--- config.mk ---
export PLATFORM = asap7
export DESIGN_NAME = stage_memory
export DESIGN_NICKNAME = d
export VERILOG_FILES = /design/src/rtl/stage_memory_pkg.sv /design/src/rtl/stage_memory.sv
export SDC_FILE = /design/constraint.sdc
export NUM_CORES = 1
export LEC_CHECK = 0
export ABC_AREA = 1
export BUFFER_PORTS_ARGS = -buffer_cell BUFx4_ASAP7_75t_R
export CAP_MARGIN = 20
export CORE_ASPECT_RATIO = 1.5
export CORE_MARGIN = 1.5
export CORE_UTILIZATION = 55
export CORNER = WC
export CTS_BUF_LIST = BUFx4_ASAP7_75t_R
export CTS_CLUSTER_SIZE = 20
export DETAILED_ROUTE_END_ITERATION = 7
export GPL_ROUTABILITY_DRIVEN = 0
export PLACE_DENSITY = 0.87
export SLEW_MARGIN = 20
export SYNTH_ARGS = -nofsm -noshare
export SYNTH_HDL_FRONTEND = slang
export SYNTH_SLANG_ARGS = --single-unit
export TNS_END_PERCENT = 5
--- constraint.sdc ---
# times in ps, capacitances in fF
create_clock -name clk -period 1850 [get_ports clk]
set_input_delay 370 -clock clk [delete_from_list [all_inputs] [get_ports clk]]
set_output_delay 370 -clock clk [all_outputs]
set_load 2 [all_outputs]
--- src/rtl/stage_memory_pkg.sv ---
// Shared definitions for the memory-access stage and the bus slave models.
//   REG_NONE         register index meaning "no writeback"
//   BUS_ADDR_W       default bus address width
//   BUS_DATA_W       default bus data / register width
//   BUS_REG_W        default register index width
//   mem_state_t      memory stage FSM state encoding
//   word_aligned()   true when the two low address bits select a word boundary
package stage_memory_pkg;

    localparam int REG_NONE   = 0;
    localparam int BUS_ADDR_W = 32;
    localparam int BUS_DATA_W = 32;
    localparam int BUS_REG_W  = 4;

    typedef enum logic {
        ST_IDLE = 1'b0,
        ST_BUSY = 1'b1
    } mem_state_t;

    function automatic logic word_aligned(input logic [1:0] lsb);
        return (lsb == 2'b00);
    endfunction

endpackage

--- src/rtl/stage_memory.sv ---
// Memory-access pipeline stage, placed directly after execute.
// ALU results pass through to writeback with one cycle of latency. Aligned
// loads and stores go out on a single-outstanding req/ack bus. Misaligned
// accesses are dropped and flagged with a one-cycle fault pulse.
//
// Ports
//   clk, rst                      clock, async active-high reset
//   in_addr, in_val               execute destination / ALU result (dest 0 = bubble)
//   is_mem, mem_addr, mem_val,
//   mem_write                     execute memory request
//   stall                         freezes upstream while an access is outstanding
//   bus_req, bus_we, bus_addr,
//   bus_wdata                     registered bus request, stable until bus_ack
//   bus_ack, bus_rdata            bus completion and load data
//   fault                         one-cycle pulse for a dropped misaligned access
//   wb_addr, wb_val               writeback register and value (addr 0 = none)
//   fwd_valid, fwd_addr, fwd_val  forwarding tap, wired straight from writeback
//
// state   | meaning
// --------+-----------------------------------------------------------
// ST_IDLE | accepting execute results; a new access may issue
// ST_BUSY | bus request outstanding; inputs ignored, upstream stalled
module stage_memory
    import stage_memory_pkg::*;
#(
    parameter int ADDR_W = BUS_ADDR_W,
    parameter int DATA_W = BUS_DATA_W,
    parameter int REG_W  = BUS_REG_W
) (
    input  logic              clk,
    input  logic              rst,
    input  logic [REG_W-1:0]  in_addr,
    input  logic [DATA_W-1:0] in_val,
    input  logic              is_mem,
    input  logic [ADDR_W-1:0] mem_addr,
    input  logic [DATA_W-1:0] mem_val,
    input  logic              mem_write,
    output logic              stall,
    output logic              bus_req,
    output logic              bus_we,
    output logic [ADDR_W-1:0] bus_addr,
    output logic [DATA_W-1:0] bus_wdata,
    input  logic              bus_ack,
    input  logic [DATA_W-1:0] bus_rdata,
    output logic              fault,
    output logic [REG_W-1:0]  wb_addr,
    output logic [DATA_W-1:0] wb_val,
    output logic              fwd_valid,
    output logic [REG_W-1:0]  fwd_addr,
    output logic [DATA_W-1:0] fwd_val
);

    localparam logic [REG_W-1:0] NO_REG = REG_W'(REG_NONE);

    mem_state_t        state, state_nx;
    logic [REG_W-1:0]  req_dest, req_dest_nx;
    logic              bus_req_nx, bus_we_nx, fault_nx;
    logic [ADDR_W-1:0] bus_addr_nx;
    logic [DATA_W-1:0] bus_wdata_nx, wb_val_nx;
    logic [REG_W-1:0]  wb_addr_nx;

    always_ff @(posedge clk or posedge rst) begin
        if (rst) begin
            state     <= ST_IDLE;
            req_dest  <= NO_REG;
            bus_req   <= 1'b0;
            bus_we    <= 1'b0;
            bus_addr  <= '0;
            bus_wdata <= '0;
            fault     <= 1'b0;
            wb_addr   <= NO_REG;
            wb_val    <= '0;
        end else begin
            state     <= state_nx;
            req_dest  <= req_dest_nx;
            bus_req   <= bus_req_nx;
            bus_we    <= bus_we_nx;
            bus_addr  <= bus_addr_nx;
            bus_wdata <= bus_wdata_nx;
            fault     <= fault_nx;
            wb_addr   <= wb_addr_nx;
            wb_val    <= wb_val_nx;
        end
    end

    always_comb begin
        state_nx     = state;
        req_dest_nx  = req_dest;
        bus_req_nx   = bus_req;
        bus_we_nx    = bus_we;
        bus_addr_nx  = bus_addr;
        bus_wdata_nx = bus_wdata;
        fault_nx     = 1'b0;
        wb_addr_nx   = wb_addr;
        wb_val_nx    = wb_val;

        case (state)
            ST_IDLE: begin
                if (!is_mem) begin
                    wb_addr_nx = in_addr;
                    wb_val_nx  = in_val;
                end else if (!word_aligned(mem_addr[1:0])) begin
                    fault_nx   = 1'b1;
                    wb_addr_nx = NO_REG;
                end else begin
                    req_dest_nx  = in_addr;
                    bus_we_nx    = mem_write;
                    bus_addr_nx  = {mem_addr[ADDR_W-1:2], 2'b00};
                    bus_wdata_nx = mem_val;
                    bus_req_nx   = 1'b1;
                    wb_addr_nx   = NO_REG;
                    state_nx     = ST_BUSY;
                end
            end
            ST_BUSY: begin
                if (bus_ack) begin
                    bus_req_nx = 1'b0;
                    state_nx   = ST_IDLE;
                    if (bus_we) begin
                        wb_addr_nx = NO_REG;
                    end else begin
                        // A load to register 0 still completes on the bus but
                        // lands as "no writeback" because req_dest is 0.
                        wb_addr_nx = req_dest;
                        wb_val_nx  = bus_rdata;
                    end
                end
            end
            default: state_nx = ST_IDLE;
        endcase
    end

    // Combinational so upstream is released in the same cycle the ack lands.
    assign stall     = (state == ST_BUSY) && !bus_ack;

    assign fwd_valid = (wb_addr != NO_REG);
    assign fwd_addr  = wb_addr;
    assign fwd_val   = wb_val;

endmodule

==> results.tsv, run 1 <==
metric	value	unit
grt_pass1_vias	6817	
finalCritPeriodShare	47.1	%
die-area	276	um2
synth_warnings	1	
min_period	871	ps
overflow	0	
crit_required	1480	ps
route.detailed.drc	0	
cts_sinks	106	
core_area	181	um2
antenna_cells	0	
syn2layout_area_growth	31.6	%
synth_area	101	um2
outcome	finished, final reports clean	
postCtsHoldBufs	0	
timing.fmax	1150	MHz
maxCapViolCount	0	
hold_path.class	register to register	
r2r_slack	1268	ps
rsz0062_at_grt	no	
cts_resized	0	
start_util	55.7	%
synth_top_area_share	39.8	%
dp.cells	1132	
tns	0	ps
clkTransAtPathRegs	45	ps
syn_inst	695	
yosysSeqAreaShare	39.8	%
antenna_left	0	
drive_gt1_share	33.7	%
worstSetupPathType	primary input to output port	
track_usage	9.97	%
clk_latency	97	ps
finalHoldViolCount	0	
io_pins	278	
drv_slew	0	
peakVddDrop	0.000784	V
cts_setup_buffers	0	
synth-seq-cells	106	
vias	7071	
place.port_buffers	275	
drt-initial-drc-count	106	
yosysTopAreaCell	DFFASRHQNx1	
finish.net_count	1158	
place_hpwl	1800	um
die_width	14.1	um
finClkSkew	7.62	ps
end_kind	output port	
start_kind	primary input	
arrival	501	ps
grt_max_degree	62	
synth.avg_cell_area	0.145	um2
yosysUniqueCellTypes	23	
p_leak	1240	nW
fp.dieH	19.6	um
cts_root_buffer	BUFx4	
finalSetupViolCount	0	
stdcell_count	1148	
routed_wl	2260	um
worst_slew_pin_slew	234	ps
cts_tree	built	
relSlewSlack	26.9	%
dr_wl_m3	1090	um
cts_buffers	9	
clock_path_buffers	2	
m2_length	708	um
synth_area_leaders	DFFASRHQNx1, OAI21x1, NAND2x1	
grt_pass1_wl	3570	um
first_pass_iters	4	
h-tree-depth	3	
placementRows	61	
m4_length	269	um
viasPerCell	6.16	
wl_per_cell	1.97	um
power_density	1290	mW/mm2
critical_path.max_fanout	6	
## Yosys cell counts
master	number
OAI21x1	164
INVx1	140
NAND2x1	111
DFFASRHQNx1	106
BUFx2	52
NAND3x1	42
NAND3x2	30
BUFx3	13
BUFx12f	10
NOR2x1	6
BUFx6f	5
BUFx4	2
BUFx4f	2
INVx2	2
NOR2x2	2
AND2x2	1
AO21x1	1
AO22x1	1
AOI21x1	1
NAND2x2	1
OR4x1	1
TIEHIx1	1
TIELOx1	1
## worst paths after layout
check	end	from	cells after the start
min in group asynchronous	bus_wdata[23]	rst	2
setup reg to reg	bus_wdata[30]	state	6
setup / recovery	stall	bus_ack	3
hold / removal	bus_wdata[12]	bus_wdata[12]	3
max in group asynchronous	bus_addr[24]	rst	3
hold reg to reg	bus_wdata[12]	bus_wdata[12]	3
## sequential cells by signal, indices dropped and copies added, names as in the netlist, 4 cells and up
name       flops
bus_wdata     32
fwd_val       32
bus_addr      30
fwd_addr       4
req_dest       4
## metal layers
layer  global-route usage, %  up-vias
M7                         0        -
M6                         0        0
M5                      5.13        2
M4                      4.49      163
M3                      19.7      513
M2                      19.8     3772
M1                         -     2621
## cell families after synthesis
logic type / synth area share [%]
buf+inv: 14.8
other cells: 0.0866
compound gates: 19.3
flops: 39.8
simple gates: 26.1
## per-stage QoR
stage                     area (um2)  total power (W)  setup WS, ps  utilization, %  hold slack [ps]
after floorplan                  106         0.000117           981               -             99.1
after global placement           130         0.000145           924            71.5             95.6
after detailed placement         132         0.000148           978            72.5             96.6
after CTS                        133         0.000173           978            73.3             95.6
after global routing             133         0.000178           975            73.3              100
final                            133         0.000172           979            73.3             95.5
## where the power goes
part	switching, W	leakage (nW)	total [W]	internal [W]
Combinational	0.0000455	970	0.0000848	0.0000384
Sequential	0.00000310	245	0.0000608	0.0000574
Clock	0.0000174	22.5	0.0000260	0.00000864
## critical path: stages
cell,delay (ps)
BUFx4,36
NOR2x2,28
BUFx4,66
## cell usage in the layout (no fill, tap or decap), types with 4 or more instances in the layout
cell         synthesis  final
NAND2x1            111    111
BUFx10               0      4
NOR2x1               6      6
NAND3x2             30     30
NAND3x1             42     42
DFFASRHQNx1        106    106
OAI21x1            164    164
BUFx2               52      4
BUFx4                2    285
TIEHIx1              1    106
INVx1              140    139
## layout make-up
class,instances,area (um2)
repair buffers,293,30.9
fillers,914,48.4
multi-input cells,361,45.8
clock inverters,6,0.423
well taps,122,3.56
flip-flops and latches,106,40.2
inverters,142,6.37
clock buffers,10,1.02
tie cells,108,4.72
No activity file was read; power rests on OpenSTA's default activity.
==> inputs of run 2 (changes only) <==
--- a/config.mk
+++ b/config.mk
@@ -5,18 +5,18 @@
 export SDC_FILE = /design/constraint.sdc
 export NUM_CORES = 1
 export LEC_CHECK = 0
-export ABC_AREA = 1
+export ABC_AREA = 0
 export BUFFER_PORTS_ARGS = -buffer_cell BUFx4_ASAP7_75t_R
 export CAP_MARGIN = 20
 export CORE_ASPECT_RATIO = 1.5
 export CORE_MARGIN = 1.5
-export CORE_UTILIZATION = 55
+export CORE_UTILIZATION = 46
 export CORNER = WC
 export CTS_BUF_LIST = BUFx4_ASAP7_75t_R
 export CTS_CLUSTER_SIZE = 20
 export DETAILED_ROUTE_END_ITERATION = 7
 export GPL_ROUTABILITY_DRIVEN = 0
-export PLACE_DENSITY = 0.87
+export PLACE_DENSITY = 0.8
 export SLEW_MARGIN = 20
 export SYNTH_ARGS = -nofsm -noshare
 export SYNTH_HDL_FRONTEND = slang
==> constraint.sdc (replaced) <==
# times in ps, capacitances in fF
create_clock -name clk -period 700 [get_ports clk]
set_input_delay 140 -clock clk [delete_from_list [all_inputs] [get_ports clk]]
set_output_delay 140 -clock clk [all_outputs]
set_load 2 [all_outputs]
==> results.tsv, run 2 <==
metric	value	unit
final_common_cell	BUFx4	
crit_required	560	ps
cts_setup_buffers	0	
hold_end	bus_req	
route.detailed.drc	0	
min_from	bus_ack	
outcome	finished, final reports clean	
viasPerCell	6.53	
timing.fmax	1680	MHz
cts_root_buffer	BUFx4	
antenna_left	0	
m2_length	724	um
grt_pass1_wl	3390	um
place_area	109	um2
synth.avg_cell_area	0.137	um2
rr_startpoint	state	
postCtsHoldBufs	0	
r2r_slack	202	ps
drt-initial-drc-count	202	
p_leak	1120	nW
drv_slew	0	
finalHoldViolCount	0	
overflow	0	
tns	0	ps
yosys_most_used_dff	DFFASRHQNx1	
drive_gt1_share	45.8	%
critical_path.max_fanout	17	
syn_inst	613	
path_cells	NOR2x1, BUFx4	
peakVddDrop	0.00179	V
place.port_buffers	275	
seqPwrFrac	39.4	%
io_pins	278	
arrival	456	ps
cts_sinks	106	
antenna_cells	0	
cts_buffers	9	
finish.net_count	1030	
relSlewSlack	26.3	%
synth_area_leaders	DFFASRHQNx1, OR3x1, OA21x2	
p_clk_share	17.7	%
start_kind	register	
first_pass_iters	4	
m4_length	307	um
yosysSeqAreaShare	48.0	%
min_period	596	ps
synth_warnings	1	
clock_path_buffers	2	
p_int	0.000289	W
finalCritPeriodShare	85.2	%
worst_slew_pin_slew	236	ps
core_area	178	um2
clkTransAtPathRegs	49	ps
grt_max_degree	70	
fp.dieH	19.5	um
hold_path.class	primary input to register	
maxCapViolCount	0	
pwr-share-comb	42.9	%
grt_pass1_vias	6214	
place_hpwl	1670	um
die-area	274	um2
vias	6650	
r2r_end	fwd_addr[0]	
finalSetupViolCount	0	
cts_resized	0	
stdcell_area	111	um2
syn2layout_area_growth	33.0	%
netSwitchingFraction	33.3	%
die_width	14.0	um
slowest_delay	194	ps
yosysUniqueCellTypes	27	
wl_per_cell	2.19	um
routed_wl	2230	um
h-tree-depth	3	
cts_tree	built	
power_switching	0.000145	W
end_kind	output port	
synth-seq-cells	106	
placementRows	60	
rsz0062_at_grt	no	
finClkSkew	7.86	ps
track_usage	9.57	%
yosysTopAreaCell	DFFASRHQNx1	
worst-r2r-cell-count	3	
dr_wl_m3	1020	um
crit_path_top_delay_cell	DFFASRHQNx1	
power_density	3900	mW/mm2
clk_latency	98	ps
synth_area	83.8	um2
synthArstFlopShare	100	%
start_util	47.2	%
final_cell_mix	BUFx4, DFFASRHQNx1, TIEHIx1, INVx1, OR3x1	
worstSetupPathType	register to output port	
hold_depth	3	
synth_common_cells	DFFASRHQNx1, INVx1, OR3x1	
synth_top_area_share	48.0	%
[run 2: how the worst max path moves through the flow]
stage | from | end | slack, ps | depth (start not counted)
5_1_grt | state | stall | 75 | 2
6_report | state | stall | 104 | 2
3_5_place_dp | is_mem | bus_wdata[8] | 177 | 5
2_1_floorplan | rst | bus_addr[10] | 61 | 1
4_1_cts | state | stall | 96 | 2
3_3_place_gp | is_mem | bus_we | 179 | 5
[run 2: stage by stage]
stage	setup WS (ps)	hold WS (ps)	cells	utilization [%]	total power [W]
6_report	104	88.1	1018	62.8	0.000435
5_1_grt	75.4	83.3	1018	62.8	0.000450
4_1_cts	96.0	86.9	1016	62.5	0.000436
3_5_place_dp	177	103	1000	61.5	0.000362
3_3_place_gp	179	103	1000	61.5	0.000361
2_1_floorplan	61.4	103	719	-	0.000302
[run 2: final cells by class]
class	count	area, um2
clock buffers	9	0.919
clock inverters	7	0.758
fillers	947	66.1
inverters	110	4.96
multi-input cells	277	27.4
flip-flops and latches	106	40.2
well taps	120	3.50
tie cells	108	4.72
repair buffers	281	29.1
[run 2: per-layer routing]
layer  GRT usage [%]  vias up
M7                 0        -
M6                 0        0
M5              4.88        2
M4              5.42      154
M3              18.1      553
M2              19.0     3530
M1                 -     2411
[run 2: power by group through the flow]
stage	logic, W	clock network [W]	registers (W)
floorplan	0.000128	0	0.000175
global placement	0.000186	0	0.000175
detailed placement	0.000187	0	0.000176
CTS	0.000187	0.0000769	0.000172
global route	0.000196	0.0000812	0.000173
finish	0.000187	0.0000768	0.000172
[run 2: logic make-up after synthesis]
logic type | after synthesis | share of synthesized area [%]
buffers and inverters | 228 | 19.3
and+or+nand+nor | 141 | 15.8
AOI/OAI and AO/OA | 136 | 16.9
DFF | 106 | 48.0
other | 2 | 0.104
[run 2: critical path: cells and delay by family, from the launching register on]
family / cells / cell delay (ps)
buffers and inverters: 1 / 71
DFF: 1 / 194
and+or+nand+nor: 1 / 94
